`config.mk`:
```
export PLATFORM = ihp-sg13g2
export DESIGN_NAME = sha256_host_loader_flat
export DESIGN_NICKNAME = d
export VERILOG_FILES = /design/src/rtl/sha256_host_loader_pkg.sv /design/src/rtl/sha256_host_loader_if.sv /design/src/rtl/sha256_host_loader.sv /design/src/flat_wrapper.sv
export SDC_FILE = /design/constraint.sdc
export NUM_CORES = 1
export LEC_CHECK = 0
export ABC_CLOCK_PERIOD_IN_PS = 1130
export BUFFER_PORTS_ARGS = -buffer_cell sg13g2_buf_2
export CAP_MARGIN = 20
export CORE_MARGIN = 22
export CORE_UTILIZATION = 35
export DETAILED_ROUTE_END_ITERATION = 8
export GPL_ROUTABILITY_DRIVEN = 0
export GPL_TIMING_DRIVEN = 0
export SLEW_MARGIN = 20
export SYNTH_ARGS = -nofsm -noshare
export SYNTH_HDL_FRONTEND = slang
export SYNTH_SLANG_ARGS = --single-unit
```
`constraint.sdc`:
```
create_clock -name i_clk -period 1.13 [get_ports i_clk]
set_clock_uncertainty 0.15 [all_clocks]
set_input_delay 0 -clock i_clk [delete_from_list [all_inputs] [get_ports i_clk]]
set_output_delay 0 -clock i_clk [all_outputs]
set_load 0.1 [all_outputs]
```
`src/rtl/sha256_host_loader_pkg.sv`:
```
// Shared definitions for the SHA-256 host loader:
// core register map, start value and FSM states.
package sha256_host_loader_pkg;

  localparam logic [6:0] ADDR_WORD_HI = 7'd63;
  localparam logic [6:0] ADDR_WHO     = 7'd64;
  localparam logic [6:0] ADDR_STATUS  = 7'd65;
  localparam logic [6:0] ADDR_DIG_HI  = 7'd101;
  localparam logic [7:0] START_VAL    = 8'h01;

  localparam logic [5:0] MSG_LAST = 6'd63;
  localparam logic [5:0] DIG_LAST = 6'd31;

  typedef enum logic [2:0] {
    ST_PROBE,
    ST_IDLE,
    ST_CLR,
    ST_LOAD,
    ST_START,
    ST_WAIT,
    ST_READ,
    ST_ERR
  } state_e;

endpackage

```
`src/rtl/sha256_host_loader_if.sv`:
```
// Byte streams in/out plus the byte-wide core register port,
// seen from the loader (master) and its environment (slave).
interface sha256_host_loader_if;

  logic [7:0] i_s_data;
  logic       i_s_valid;
  logic       o_s_ready;
  logic [7:0] o_m_data;
  logic       o_m_valid;
  logic       o_m_last;
  logic       i_m_ready;
  logic [6:0] o_core_addr;
  logic [7:0] o_core_data;
  logic       o_core_we;
  logic       o_core_rst_n;
  logic [7:0] i_core_data;
  logic       i_core_irq;

  modport master (
    input  i_s_data, i_s_valid,
    output o_s_ready,
    output o_m_data, o_m_valid, o_m_last,
    input  i_m_ready,
    output o_core_addr, o_core_data, o_core_we, o_core_rst_n,
    input  i_core_data, i_core_irq
  );

  modport slave (
    output i_s_data, i_s_valid,
    input  o_s_ready,
    input  o_m_data, o_m_valid, o_m_last,
    output i_m_ready,
    input  o_core_addr, o_core_data, o_core_we, o_core_rst_n,
    output i_core_data, i_core_irq
  );

endinterface

```
`src/rtl/sha256_host_loader.sv`:
```
// Loads one padded block into the SHA-256 core, starts it,
// waits for completion and streams the 32-byte digest out.
module sha256_host_loader
  import sha256_host_loader_pkg::*;
#(
  parameter logic [7:0] EXPECT_ID = 8'd1,
  parameter bit         CHECK_ID  = 1'b1,
  parameter int         TIMEOUT_W = 10
) (
  input  logic                        i_clk,
  input  logic                        i_rst,
  sha256_host_loader_if.master        bus,
  output logic                        o_busy,
  output logic                        o_err
);

  localparam state_e RST_STATE = CHECK_ID ? ST_PROBE : ST_IDLE;

  state_e                 state_q, state_d;
  logic [5:0]             cnt_q, cnt_d;
  logic [TIMEOUT_W-1:0]   timer_q, timer_d, timer_inc;
  logic                   core_rst_n_q, core_rst_n_d;

  logic [6:0] addr;
  logic [7:0] wdata;
  logic       we;
  logic       s_ready;
  logic       m_valid;
  logic       m_last;

  assign timer_inc = timer_q + 1'b1;

  always_comb begin
    state_d = state_q;
    cnt_d   = cnt_q;
    timer_d = timer_q;
    addr    = ADDR_WHO;
    wdata   = 8'h00;
    we      = 1'b0;
    s_ready = 1'b0;
    m_valid = 1'b0;
    m_last  = 1'b0;
    unique case (state_q)
      ST_PROBE: begin
        state_d = (bus.i_core_data == EXPECT_ID) ? ST_IDLE : ST_ERR;
      end
      ST_IDLE: begin
        cnt_d = '0;
        if (bus.i_s_valid) state_d = ST_CLR;
      end
      ST_CLR: begin
        cnt_d   = '0;
        state_d = ST_LOAD;
      end
      ST_LOAD: begin
        s_ready = 1'b1;
        we      = bus.i_s_valid;
        addr    = ADDR_WORD_HI - {1'b0, cnt_q};
        wdata   = bus.i_s_data;
        if (bus.i_s_valid) begin
          if (cnt_q == MSG_LAST) begin
            cnt_d   = '0;
            state_d = ST_START;
          end else begin
            cnt_d = cnt_q + 6'd1;
          end
        end
      end
      ST_START: begin
        we      = 1'b1;
        addr    = ADDR_STATUS;
        wdata   = START_VAL;
        timer_d = '0;
        state_d = ST_WAIT;
      end
      ST_WAIT: begin
        addr    = ADDR_STATUS;
        timer_d = timer_inc;
        // completion beats a timeout landing on the same cycle
        if (bus.i_core_irq) begin
          cnt_d   = '0;
          state_d = ST_READ;
        end else if (&timer_inc) begin
          state_d = ST_ERR;
        end
      end
      ST_READ: begin
        addr    = ADDR_DIG_HI - {1'b0, cnt_q};
        m_valid = 1'b1;
        m_last  = (cnt_q == DIG_LAST);
        if (bus.i_m_ready) begin
          if (m_last) begin
            cnt_d   = '0;
            state_d = ST_IDLE;
          end else begin
            cnt_d = cnt_q + 6'd1;
          end
        end
      end
      ST_ERR: begin
        state_d = ST_ERR;
      end
    endcase
    // one-cycle core reset pulse restores the initial hash per block
    core_rst_n_d = (state_d != ST_CLR);
  end

  always_ff @(posedge i_clk) begin
    if (i_rst) begin
      state_q      <= RST_STATE;
      cnt_q        <= '0;
      timer_q      <= '0;
      core_rst_n_q <= 1'b0;
    end else begin
      state_q      <= state_d;
      cnt_q        <= cnt_d;
      timer_q      <= timer_d;
      core_rst_n_q <= core_rst_n_d;
    end
  end

  assign bus.o_core_addr  = addr;
  assign bus.o_core_data  = wdata;
  assign bus.o_core_we    = we;
  assign bus.o_core_rst_n = core_rst_n_q;
  assign bus.o_s_ready    = s_ready;
  assign bus.o_m_valid    = m_valid;
  assign bus.o_m_last     = m_last;
  assign bus.o_m_data     = bus.i_core_data;

  assign o_busy = (state_q != ST_IDLE) && (state_q != ST_ERR);
  assign o_err  = (state_q == ST_ERR);

endmodule
```
`src/flat_wrapper.sv`:
```
// flat-port wrapper written by rule: the top's interface ports become plain ports
module sha256_host_loader_flat import sha256_host_loader_pkg::*;
#(
  parameter logic [7:0] EXPECT_ID = 8'd1,
  parameter bit         CHECK_ID  = 1'b1,
  parameter int         TIMEOUT_W = 10
)
  (i_clk, i_rst, o_busy, o_err, bus_i_s_data, bus_i_s_valid, bus_o_s_ready, bus_o_m_data, bus_o_m_valid, bus_o_m_last, bus_i_m_ready, bus_o_core_addr, bus_o_core_data, bus_o_core_we, bus_o_core_rst_n, bus_i_core_data, bus_i_core_irq);
  sha256_host_loader_if bus_i ();
  input  logic i_clk;
  input  logic i_rst;
  output logic o_busy;
  output logic o_err;
  input wire logic [$bits(bus_i.i_s_data)-1:0] bus_i_s_data;
  input wire logic [$bits(bus_i.i_s_valid)-1:0] bus_i_s_valid;
  output wire logic [$bits(bus_i.o_s_ready)-1:0] bus_o_s_ready;
  output wire logic [$bits(bus_i.o_m_data)-1:0] bus_o_m_data;
  output wire logic [$bits(bus_i.o_m_valid)-1:0] bus_o_m_valid;
  output wire logic [$bits(bus_i.o_m_last)-1:0] bus_o_m_last;
  input wire logic [$bits(bus_i.i_m_ready)-1:0] bus_i_m_ready;
  output wire logic [$bits(bus_i.o_core_addr)-1:0] bus_o_core_addr;
  output wire logic [$bits(bus_i.o_core_data)-1:0] bus_o_core_data;
  output wire logic [$bits(bus_i.o_core_we)-1:0] bus_o_core_we;
  output wire logic [$bits(bus_i.o_core_rst_n)-1:0] bus_o_core_rst_n;
  input wire logic [$bits(bus_i.i_core_data)-1:0] bus_i_core_data;
  input wire logic [$bits(bus_i.i_core_irq)-1:0] bus_i_core_irq;
  assign bus_i.i_s_data = bus_i_s_data;
  assign bus_i.i_s_valid = bus_i_s_valid;
  assign bus_o_s_ready = bus_i.o_s_ready;
  assign bus_o_m_data = bus_i.o_m_data;
  assign bus_o_m_valid = bus_i.o_m_valid;
  assign bus_o_m_last = bus_i.o_m_last;
  assign bus_i.i_m_ready = bus_i_m_ready;
  assign bus_o_core_addr = bus_i.o_core_addr;
  assign bus_o_core_data = bus_i.o_core_data;
  assign bus_o_core_we = bus_i.o_core_we;
  assign bus_o_core_rst_n = bus_i.o_core_rst_n;
  assign bus_i.i_core_data = bus_i_core_data;
  assign bus_i.i_core_irq = bus_i_core_irq;
  sha256_host_loader #(.EXPECT_ID(EXPECT_ID), .CHECK_ID(CHECK_ID), .TIMEOUT_W(TIMEOUT_W)) u_core (.i_clk(i_clk), .i_rst(i_rst), .bus(bus_i), .o_busy(o_busy), .o_err(o_err));
endmodule
```
* Yosys cells after proc, flatten, opt, wreduce, memory -nomap -nowiden
Cells that the tools add are included.
** Storage, ports and cells
- Register bits after elaboration :: 20
** Cells by class
- Equal/unequal tests :: 16
- Reductions and logical operators :: 8
- Add/sub/neg operators :: 4
- Muxes and demuxes :: 22
** Operators by type and width (number)
- 6-bit two-way mux :: 5
- 3-bit two-way mux :: 8
- 3-bit case mux with 8 select lines :: 1
- 6-bit case mux with 4 select lines :: 1
- 7-bit case mux with 3 select lines :: 1
- 10-bit case mux with 2 select lines :: 1
- 8-bit case mux with 2 select lines :: 1
- 3-bit equality test (second input constant) :: 4
- 10-bit by 1-bit adder with 10-bit output (second input constant) :: 1
- 10-bit AND reduction :: 1
- 8-bit by 1-bit equality test with 1-bit output (second input constant) :: 1
- 6-bit by 6-bit subtractor with 7-bit output (first input constant) :: 1
- 7-bit by 6-bit subtractor with 7-bit output (first input constant) :: 1
- 6-bit by 1-bit adder with 6-bit output (second input constant) :: 1
- 3-bit by 2-bit equality test with 1-bit output (second input constant) :: 2
- 6-bit by 5-bit equality test with 1-bit output (second input constant) :: 1
- 6-bit equality test (second input constant) :: 1
- 2-bit inequality test (second input constant) :: 3
- 4-bit AND reduction :: 1
- 4-bit nonzero test :: 1
- 2-bit OR reduction :: 2
- 3-bit by 1-bit equality test with 1-bit output (second input constant) :: 1
- 3-bit logical NOT :: 1
- 1-bit two-way mux :: 3
- 6 further kinds :: 6

* Logic depth before layout (Yosys ltp)
Gate-level depths: netlist (run 1).
- Word-level depth :: 6
- Depth in mapped cells :: 6
- Depth with buffers taken out :: 5

* Least setup slack after synthesis (run 1)
OpenSTA, ideal clock, no wires.
- Path type :: register to register
- Start point :: register u_core.cnt_q[0]
- End point :: register u_core.state_q[0]
- Period minus slack after synthesis :: 2100 ps
- Setup slack :: -970 ps
- Arrival time :: 1824 ps
- Stages on the path, launching flop included :: 7
- Path through :: dfrbpq_1 -> and3_1 -> buf_8 -> nand3_1 -> nor3_1 -> nand2_1 -> a21oi_1
** Between the ends
- Cells in the longest elaborated chain, start to end :: 4
** Ends and longest elaborated chain
- from (decl) :: line sha256_host_loader.sv:20 : logic [5:0] cnt_q, cnt_d;
- from (signal assigned) :: line sha256_host_loader.sv:116 : cnt_q <= cnt_d;
- 6-bit by 5-bit equality test with 1-bit output / 6-bit equality test (equally long branches) :: line sha256_host_loader.sv:90, sha256_host_loader.sv:61
- 3-bit two-way mux, on equally long branches :: line sha256_host_loader.sv:92, sha256_host_loader.sv:61
- 3-bit two-way mux, on equally long branches :: line sha256_host_loader.sv:91, sha256_host_loader.sv:60
- 3-bit case mux with 8 select lines * :: line sha256_host_loader.sv:43 : unique case (state_q)
- to (signal assigned) :: line sha256_host_loader.sv:115 : state_q <= state_d;
- to (decl) :: line sha256_host_loader.sv:19 : state_e state_q, state_d;
Every way passes the cells marked *; elsewhere a longest branch is shown, timed or not.
A chain may end at the register's enable or synchronous reset.

* Worst setup path after layout (run 1)
- Start point :: register u_core.state_q[0]
- End point :: output bus_o_core_addr[4]
** Between the ends
- Cells in the longest elaborated chain, start to end :: 3
** Ends and longest elaborated chain
- 3-bit equality test :: line sha256_host_loader.sv:43
- 2-bit OR reduction (no line)
- 7-bit case mux with 3 select lines * :: line sha256_host_loader.sv:43
- to (decl) :: line flat_wrapper.sv:21 : output wire logic [$bits(bus_i.o_core_addr)-1:0] bus_o_core_addr;
Marked as above.

==> out/metrics.cfg, run 1 <==
[run_status]
status=finished with violations
violations=negative hold slack, negative setup slack

[timing]
hold-worst-slack_ps=-2.33
drv_fanout=0
setup_slack_ps=-175
setup-violations-final=28
hold_viol=1
drv_slew=0
rsz0062_at_grt=true
fin_crit_sh=1.16
min_period_ps=1310
worst_slew_pin_slew_ps=222
slew_headroom=0.911
max_freq_mhz=766

[setup_path]
r2r-start=u_core.state_q[0]
slowest_delay_ps=200
worstPathCellList=buf_8 -> nand3b_1 -> buf_4 -> buf_1 -> nor2_2 -> nor3_2 -> a21oi_2 -> buf_8
required_ps=980
cp-startpoint=u_core.state_q[0]
worst-path-buf-inv=4
worstPathArrival_ps=1160
cp-start-kind=flip-flop
criticalPathCategory=flip-flop to primary output
crit_slowest_cell=dfrbpq_2
cpMostUsedCell=buf_8
crit_path_end_kind=primary output
path_delay_family=buffers and inverters
cp_max_fo=5

[synthesis]
ys_warn_count=1
synth_common_cells=a21oi_1 (27), nor2_1 (25), dfrbpq_1 (20)
synth_seq_cells=20
synth_most_common_cell=a21oi_1
synth.largest_area_cell=dfrbpq_1
yosysSeqAreaShare=0.368
synth-main-ff-cell=dfrbpq_1
syn_area_per_cell_um2=12.9
synthTopCellsByArea=dfrbpq_1 (37%), a21oi_1 (9.2%), nor2_1 (6.8%)
synth_cell_types=29
synthCells=206
synth_area_mm2=0.00267
netlist.area_leader.share=0.368

[power]
irDropWorstVdd_mv=3.29
p_comb_frac=0.509
internal_power_mw=1.81
p_leak_nw=210
powerDensity_mw_per_mm2=599
p_clk_frac=0.127
switching_share=0.353
pwr-share-seq=0.365
p_sw_mw=0.986

[global_routing]
grt.total_usage=0.0583
grt_pass1_wl_um=11400
grt_pass1_vias=1781
overflow=0
grt_max_degree=9
antenna_found_initial=0

[flow_run]
maxCapViolCount=0

[final_layout]
diodes=0
final_layout_size_suffix_gt1_frac=0.446
nets=357
final_area_mm2=0.00467
syn_to_final_growth_pct=75.2

[drt]
metal4_length_um=183
drt_iter0_markers=97
post-route-drc-count=0
drt-metal2-wl_um=4120
wl_metal3_um=3460
avgRoutedWirePerCell_um=23.1
firstDrtPassIters=4
ant_nets=0
avgViaCountPerCell=5.56
vias=1867
totalWireLength_um=7770

[floorplan]
num_rows=22
ioPinCount=51
coreArea_mm2=0.00722
die_area_mm2=0.0172
die-width_um=131
tap_cells=0
initial_core_util=0.369
dieHeight_um=131

[placed_design]
io_buffers=49
place_hpwl_um=5170
place_ws_ps=-443
placedInstanceArea_mm2=0.00342

[cts]
htreeDepth=2
clock_latency_ps=200
clkTransAtPathRegs_ps=50
root_buffer=buf_4
cts_sinks=20
clockBufferDepth=2
cts-buffers-inserted=5
cts_tree=built

[min_path]
hold_path.class=input port to flip-flop
min_from=bus_i_core_data[1]

==> flip-flops by register name, summed over array words and instances, names as in the netlist <==
name                     flops
u_core.bus.o_core_rst_n      1
u_core.state_q               3
u_core.timer_q              10
u_core.cnt_q                 6
==> path summary, 6_finish.rpt <==
check / cells past startpoint / slack, ps / end
setup / recovery: 8 / -180 / bus_o_core_addr[4]
hold / removal: 5 / -2 / u_core.state_q[2]
setup reg to reg: 9 / -120 / u_core.cnt_q[1]
hold reg to reg: 2 / 180 / u_core.timer_q[6]
==> area by class of cell <==
cell class / instances / area, µm²
Fill cell: 357 / 2560
Inverter: 11 / 79.8
Sequential cell: 20 / 1010
Tie cell: 20 / 145
Clock buffer: 7 / 87.1
Buffer: 15 / 191
Timing Repair Buffer: 107 / 1510
Multi-Input combinational cell: 156 / 1650
==> power groups by stage <==
| stage | sequential, mW | combinational (mW) | clock [mW] |
|---|---|---|---|
| 2_1_floorplan | 1.04 | 0.719 | 0 |
| 6_report | 1.02 | 1.42 | 0.355 |
| 4_1_cts | 1.02 | 1.34 | 0.373 |
| 5_1_grt | 1.02 | 1.49 | 0.404 |
| 3_3_place_gp | 1.04 | 0.913 | 0 |
| 3_5_place_dp | 1.04 | 0.931 | 0 |
==> cells in the final DEF, fill, tap and decap left out, types with 2 or more instances in the layout <==
| master | instances |
|---|---|
| nor2_2 | 7 |
| buf_16 | 4 |
| a21oi_1 | 17 |
| o21ai_1 | 16 |
| tiehi | 20 |
| buf_4 | 7 |
| nand3_1 | 7 |
| dlygate4sd3_1 | 3 |
| dfrbpq_1 | 6 |
| nand2_1 | 5 |
| buf_2 | 38 |
| a22oi_1 | 8 |
| nor2b_2 | 5 |
| buf_8 | 34 |
| nand4_1 | 7 |
| inv_1 | 8 |
| a21o_1 | 5 |
| or3_1 | 2 |
| and2_2 | 7 |
| nor2_1 | 19 |
| buf_1 | 43 |
| nand2_2 | 11 |
| nor3_2 | 6 |
| nand2b_1 | 6 |
| dfrbpq_2 | 14 |
| or2_1 | 3 |
| nand3b_1 | 5 |
| a21oi_2 | 10 |
==> cells by family (layout without fill, tap and decap cells) <==
group,Yosys count,after routing,share of synthesized area
AO/OA/AOI/OAI,58,58,0.213
buffers and inverters,29,140,0.0892
flip-flops,20,20,0.368
other,1,20,0.00272
AND/OR/NAND/NOR,98,98,0.327
==> worst register-to-register path, stage delays in order (launching register included) <==
cell	delay, ps
dfrbpq_2	200
buf_8	80
buf_1	80
buf_8	80
nand2b_1	90
a22oi_1	80
a22oi_1	100
buf_2	100
o21ai_1	90
a21oi_1	70
==> routing by layer <==
metal	part of all wire	track usage	vias to the layer above
Metal1	-	-	971
Metal2	0.53	0.146	857
Metal3	0.45	0.0939	39
Metal4	0.024	0	0
Metal5	0	0	-
==> repair_timing <==
action                                 in CTS  in global routing
setup buffers                              34                 15
pin swaps                                  30                 30
setup endpoints to repair                  40                 41
hold buffers                                2                  1
endpoints found under the hold margin       4                  1
gates resized for setup                    98                 36
==> through the flow <==
| step | power (mW) | std cells | util | setup TNS (ps) |
|---|---|---|---|---|
| floorplan | 1.76 | 225 | - | -2580 |
| global placement | 1.95 | 274 | 0.464 | -2230 |
| detailed placement | 1.97 | 283 | 0.473 | -9480 |
| CTS | 2.73 | 324 | 0.613 | -2640 |
| global route | 2.91 | 336 | 0.646 | -5310 |
| finish | 2.79 | 336 | 0.646 | -3110 |
No activity file was read; power rests on OpenSTA's default activity.
==> run 2: changes to the inputs <==
--- a/config.mk
+++ b/config.mk
@@ -6,11 +6,11 @@
 export NUM_CORES = 1
 export LEC_CHECK = 0
 export ABC_CLOCK_PERIOD_IN_PS = 1130
-export BUFFER_PORTS_ARGS = -buffer_cell sg13g2_buf_2
 export CAP_MARGIN = 20
 export CORE_MARGIN = 22
 export CORE_UTILIZATION = 35
 export DETAILED_ROUTE_END_ITERATION = 8
+export DONT_BUFFER_PORTS = 1
 export GPL_ROUTABILITY_DRIVEN = 0
 export GPL_TIMING_DRIVEN = 0
 export SLEW_MARGIN = 20
==> run 2 against run 1 <==
The flow finishes with violations (negative setup slack). Critical endpoint is now bus_o_core_addr[2]. Worst hold slack better by 11 ps. Count of clock-buffer cells in the layout stayed put. Total power is 12% lower. Highest routed layer is now Metal5. Clock power is 1% lower. Utilization is 13 points lower. Global-route usage is 0.47 points lower. Largest cell class is now multi-input combinational cells.
==> out/metrics.cfg, run 2 (synthesis results as in run 1) <==
[flow_run]
maxCapViolCount=0  ; unchanged

[floorplan]
die_area_mm2=0.0172  ; unchanged
num_rows=22  ; unchanged
tap_cells=0  ; unchanged
dieHeight_um=131  ; unchanged
coreArea_mm2=0.00722  ; unchanged
ioPinCount=51  ; unchanged
initial_core_util=0.369  ; unchanged
die-width_um=131  ; unchanged

[setup_path]
cp_max_fo=7  ; +2
crit_path_end_kind=primary output
worst-path-buf-inv=2  ; -2
crit_slowest_cell=o21ai_1
rr_worst_depth=6  ; -3
r2r-start=u_core.state_q[0]
worstPathArrival_ps=1680  ; +520 ps
regToRegEndpoint=u_core.state_q[0]
path_delay_family=compound AO/OA/AOI/OAI gates
required_ps=980  ; about the same
worstPathCellList=buf_8 -> nand3b_1 -> inv_4 -> a21oi_2 -> o21ai_1
slowest_delay_ps=790  ; +590 ps
cp-start-kind=flip-flop
criticalPathCategory=flip-flop to primary output
regToRegSetupSlack_ps=-520  ; -400 ps

[drt]
post-route-drc-count=0  ; unchanged
vias=1630  ; -13%
drt-metal2-wl_um=3560  ; -14%
metal4_length_um=224  ; +22%
wl_metal3_um=3190  ; -7.7%
firstDrtPassIters=4  ; unchanged
avgViaCountPerCell=5.91  ; +6.3%
drt_iter0_markers=94  ; -3.1%
avgRoutedWirePerCell_um=25.3  ; +9.4%
totalWireLength_um=6980  ; -10%
maxUsedRoutingLayer=Metal5
ant_nets=0  ; unchanged

[min_path]
min_from=bus_i_core_data[0]
hold_path.class=input port to flip-flop
hold-path-cell-count=5  ; unchanged
min_to=u_core.state_q[2]

[cts]
htreeDepth=2  ; unchanged
cts_tree=built
clock_latency_ps=190  ; about the same
cts_sinks=20  ; unchanged
clockBufferDepth=2  ; unchanged
clkTransAtPathRegs_ps=50  ; about the same
root_buffer=buf_4
cts-buffers-inserted=5  ; unchanged

[run_status]
violations=negative setup slack
status=finished with violations

[timing]
fin_tns_setup_ps=-10170  ; -7060 ps
setup_slack_ps=-705  ; -529 ps
drv_slew=0  ; unchanged
fin_crit_sh=1.62  ; +0.469
max_freq_mhz=545  ; -29%
hold_viol=0  ; -1
rsz0062_at_grt=true
slew_headroom=0.579  ; -0.332
drv_fanout=0  ; unchanged
min_period_ps=1830  ; +529 ps
setup-violations-final=36  ; +29%
worst_slew_pin_slew_ps=1050  ; +832 ps

[placed_design]
place_ws_ps=-809  ; -366 ps
place_hpwl_um=4990  ; -3.4%
io_buffers=0  ; -100%

[final_layout]
top_regs=u_core.timer_q: 10 flops, u_core.cnt_q: 6 flops, u_core.state_q: 3 flops
syn_to_final_growth_pct=40.7
fin_util=0.519  ; -0.127
top_register=u_core.timer_q
largest_reg_flops=10  ; unchanged
diodes=0  ; unchanged
final_common_cell=buf_1
nFillCells=439  ; +23%
nets=297  ; -17%
layout_common_cells=buf_1 (34), tiehi (20), a21oi_1 (19)
final_layout_size_suffix_gt1_frac=0.301  ; -0.146

[global_routing]
antenna_found_initial=0  ; unchanged
grt_max_degree=9  ; unchanged
overflow=0  ; unchanged
grt_pass1_vias=1571  ; -12%
grt_pass1_wl_um=10500  ; -8.2%
grt.total_usage=0.0536  ; -0.00471

[power]
irDropWorstVdd_mv=11.3  ; +240%
total_power_mw=2.47  ; -12%
p_leak_nw=240  ; +14%
powerDensity_mw_per_mm2=657  ; +9.8%

==> run 2: report_power, final <==
part | total, mW | switching [mW] | internal (mW)
sequential | 1.03 | 0.0298 | 1.00
combinational | 1.08 | 0.712 | 0.369
clock | 0.351 | 0.168 | 0.183
total | 2.47 | 0.910 | 1.56
==> run 2: worst reg2reg max path, stage delays in order (launching register included) <==
cell      delay, ps
dfrbpq_2        200
buf_8            80
nand3b_1        160
buf_1           150
nor3_2          560
nand2_1         150
a21oi_1          80
==> run 2: metrics by stage <==
step                      std cells  instance area [µm²]  hold WS, ps
after detailed placement        234                 2970        -31.8
after global placement          225                 2910        -31.6
after floorplan                 225                 2910        -39.6
after global routing            276                 3750         32.5
after CTS                       267                 3490         2.54
final                           276                 3750         8.99
==> run 2: how the worst max path moves through the flow <==
stage / from / endpoint / slack, ps / cells after the start
6_report: u_core.state_q[0] / bus_o_core_addr[2] / -700 / 5
5_1_grt: u_core.state_q[0] / bus_o_core_addr[2] / -790 / 5
4_1_cts: u_core.state_q[0] / bus_o_core_addr[2] / -730 / 5
3_5_place_dp: u_core.state_q[0] / bus_o_core_addr[2] / -810 / 6
3_3_place_gp: u_core.state_q[2] / bus_o_core_addr[2] / -690 / 5
2_1_floorplan: u_core.state_q[1] / bus_o_core_addr[2] / -550 / 5
==> run 2: repair_timing <==
| item | 4_1_cts | 5_1_grt |
|---|---|---|
| hold buffers | 6 | 0 |
| endpoints found under the hold margin | 10 | 0 |
| setup buffers | 21 | 11 |
| endpoints found under the setup margin | 40 | 40 |
| pin swaps | 25 | 32 |
| resized for setup | 35 | 34 |
==> run 2: layout make-up <==
class	instances	area (µm²)	share of cell area
buffer	17	259	0.0692
tie	20	145	0.0387
inverter	11	72.6	0.0194
timing repair buffer	45	584	0.156
sequential	20	1000	0.267
multi-input combinational	156	1600	0.427
clock buffer	7	87.1	0.0232
==> run 2: routing by layer <==
layer	track usage	up-vias
Metal1	-	846
Metal3	0.0867	26
Metal5	0	-
Metal2	0.130	756
Metal4	0.00295	2
==> run 3: changes to the inputs <==
--- a/config.mk
+++ b/config.mk
@@ -8,11 +8,12 @@
 export ABC_CLOCK_PERIOD_IN_PS = 1130
 export CAP_MARGIN = 20
 export CORE_MARGIN = 22
-export CORE_UTILIZATION = 35
+export CORE_UTILIZATION = 55
 export DETAILED_ROUTE_END_ITERATION = 8
 export DONT_BUFFER_PORTS = 1
 export GPL_ROUTABILITY_DRIVEN = 0
 export GPL_TIMING_DRIVEN = 0
+export PLACE_DENSITY = 0.75
 export SLEW_MARGIN = 20
 export SYNTH_ARGS = -nofsm -noshare
 export SYNTH_HDL_FRONTEND = slang
==> run 3 against run 2 <==
Via count up 4.9%. Global-route usage increased by 2.3 points. Register-to-register slack lost 110 ps. Critical endpoint unchanged. Largest cell class unchanged. Worst hold slack improved by 35 ps. Critical path depth increased by 1. Final cell count shrank 2.2%. The flow still finishes with violations (negative setup slack).
==> out/metrics.cfg, run 3 (synthesis results as in run 1) <==
[run_status]
status=finished with violations
violations=negative setup slack

[final_layout]
top_regs=u_core.timer_q: 10 flops, u_core.cnt_q: 6 flops, u_core.state_q: 3 flops
final_layout_size_suffix_gt1_frac=0.252  ; -0.0489
top_register=u_core.timer_q
syn_to_final_growth_pct=36.2
final_common_cell=buf_1
diodes=0  ; unchanged
final_area_mm2=0.00363  ; -3.2%
layout_common_cells=buf_1 (26), nor2_1 (21), a21oi_1 (20), tiehi (20)
nets=291  ; -2.0%
largest_reg_flops=10  ; unchanged

[timing]
worst_slew_pin_slew_ps=1030  ; -22.1 ps
drv_slew=0  ; unchanged
setup_slack_ps=-802  ; -97.5 ps
fin_crit_sh=1.71  ; +0.0863
setup-violations-final=39  ; +8.3%
rsz0062_at_grt=true
slew_headroom=0.588  ; +0.00883
max_freq_mhz=518  ; -5.0%
hold_viol=0  ; unchanged
drv_fanout=0  ; unchanged
fin_tns_setup_ps=-16140  ; -5970 ps
min_period_ps=1930  ; +97.5 ps

[floorplan]
die_area_mm2=0.0129  ; -25%
die-width_um=114  ; -13%
dieHeight_um=114  ; -13%
coreArea_mm2=0.00470  ; -35%
num_rows=18  ; -18%
initial_core_util=0.567  ; +0.198
tap_cells=0  ; unchanged
ioPinCount=51  ; unchanged

[min_path]
min_from=bus_i_s_data[1]
hold_path.class=input port to primary output
min_to=bus_o_core_data[1]
hold-path-cell-count=1  ; -4

[drt]
firstDrtPassIters=4  ; unchanged
ant_nets=0  ; unchanged
drt_iter0_markers=147  ; +56%
avgViaCountPerCell=6.33  ; +7.2%
totalWireLength_um=7120  ; +1.9%
post-route-drc-count=0  ; unchanged
vias=1710  ; +4.9%
avgRoutedWirePerCell_um=26.4  ; +4.2%

[power]
p_leak_nw=95.9  ; -60%
irDropWorstVdd_mv=4.44  ; -61%
powerDensity_mw_per_mm2=671  ; +2.0%

[cts]
htreeDepth=2  ; unchanged
clockBufferDepth=2  ; unchanged
cts_sinks=20  ; unchanged
root_buffer=buf_2
clkTransAtPathRegs_ps=70  ; +20 ps
cts_tree=built
clock_latency_ps=210  ; +20 ps
cts-buffers-inserted=5  ; unchanged

[flow_run]
maxCapViolCount=0  ; unchanged

[setup_path]
crit_slowest_cell=o21ai_1
crit_cells=6  ; +1
required_ps=980  ; about the same
worstPathCellList=buf_8 -> buf_16 -> nand3b_1 -> inv_4 -> a21oi_2 -> o21ai_1
cp-start-kind=flip-flop
regToRegEndpoint=u_core.state_q[0]
crit_path_end_kind=primary output
regToRegSetupSlack_ps=-630  ; -110 ps
cp_max_fo=7  ; unchanged
criticalPathCategory=flip-flop to primary output
r2r-start=u_core.state_q[2]
rr_worst_depth=7  ; +1
path_delay_family=compound AO/OA/AOI/OAI gates
slowest_delay_ps=790  ; about the same
worst-path-buf-inv=3  ; +1
worstPathArrival_ps=1780  ; +100 ps

[placed_design]
placedInstanceArea_mm2=0.00297  ; unchanged
place_hpwl_um=4840  ; -3.0%
io_buffers=0  ; unchanged

[global_routing]
grt_pass1_vias=1555  ; -1.0%
grt_max_degree=9  ; unchanged
grt_pass1_wl_um=10400  ; -0.69%
overflow=0  ; unchanged
grt.total_usage=0.0765  ; +0.0229
antenna_found_initial=0  ; unchanged

==> run 3: area by class of cell <==
| type | instances | area [µm²] |
|---|---|---|
| multi-input combinational | 156 | 1560 |
| fill | 209 | 1070 |
| sequential | 20 | 989 |
| timing repair buffer | 39 | 579 |
| buffer | 17 | 230 |
| tie | 20 | 145 |
| inverter | 11 | 65.3 |
| clock buffer | 7 | 59.9 |
==> run 3: worst max path at each step <==
stage	slack, ps	endpoint	start
after floorplan	-550	bus_o_core_addr[2]	u_core.state_q[1]
after global placement	-680	bus_o_core_addr[2]	u_core.state_q[2]
after detailed placement	-890	bus_o_core_addr[2]	u_core.state_q[2]
after CTS	-790	bus_o_core_addr[2]	u_core.state_q[2]
after global routing	-890	bus_o_core_addr[2]	u_core.state_q[0]
final	-800	bus_o_core_addr[2]	u_core.state_q[2]
==> run 3: repair_timing <==
item | CTS | global route
endpoints found under the setup margin | 40 | 40
endpoints found under the hold margin | 19 | 0
hold buffers | 7 | 0
gates resized for setup | 31 | 24
setup buffers | 19 | 7
pin swaps | 20 | 21
==> run 3: report_power, final <==
part,total [mW],switching [mW],internal (mW)
combinational,1.13,0.735,0.391
sequential,1.03,0.0329,0.994
clock,0.281,0.173,0.108
==> run 3: routing by layer <==
metal,part of all wire,vias up,global-route usage,wire (µm)
Metal5,0,-,0,0
Metal1,-,832,-,-
Metal3,0.35,90,0.0929,2500
Metal2,0.58,788,0.228,4110
Metal4,0.071,0,0.00384,505
==> run 3: stage by stage <==
stage / util / setup WS [ps] / power, mW / std cells / hold slack (ps)
after CTS: 0.740 / -787 / 2.33 / 266 / 12.8
after detailed placement: 0.632 / -890 / 1.87 / 234 / -20.6
after global placement: 0.618 / -683 / 1.84 / 225 / -19.5
final: 0.772 / -802 / 2.43 / 270 / 44.1
after floorplan: - / -550 / 1.76 / 225 / -39.6
after global routing: 0.772 / -892 / 2.51 / 270 / 47.9
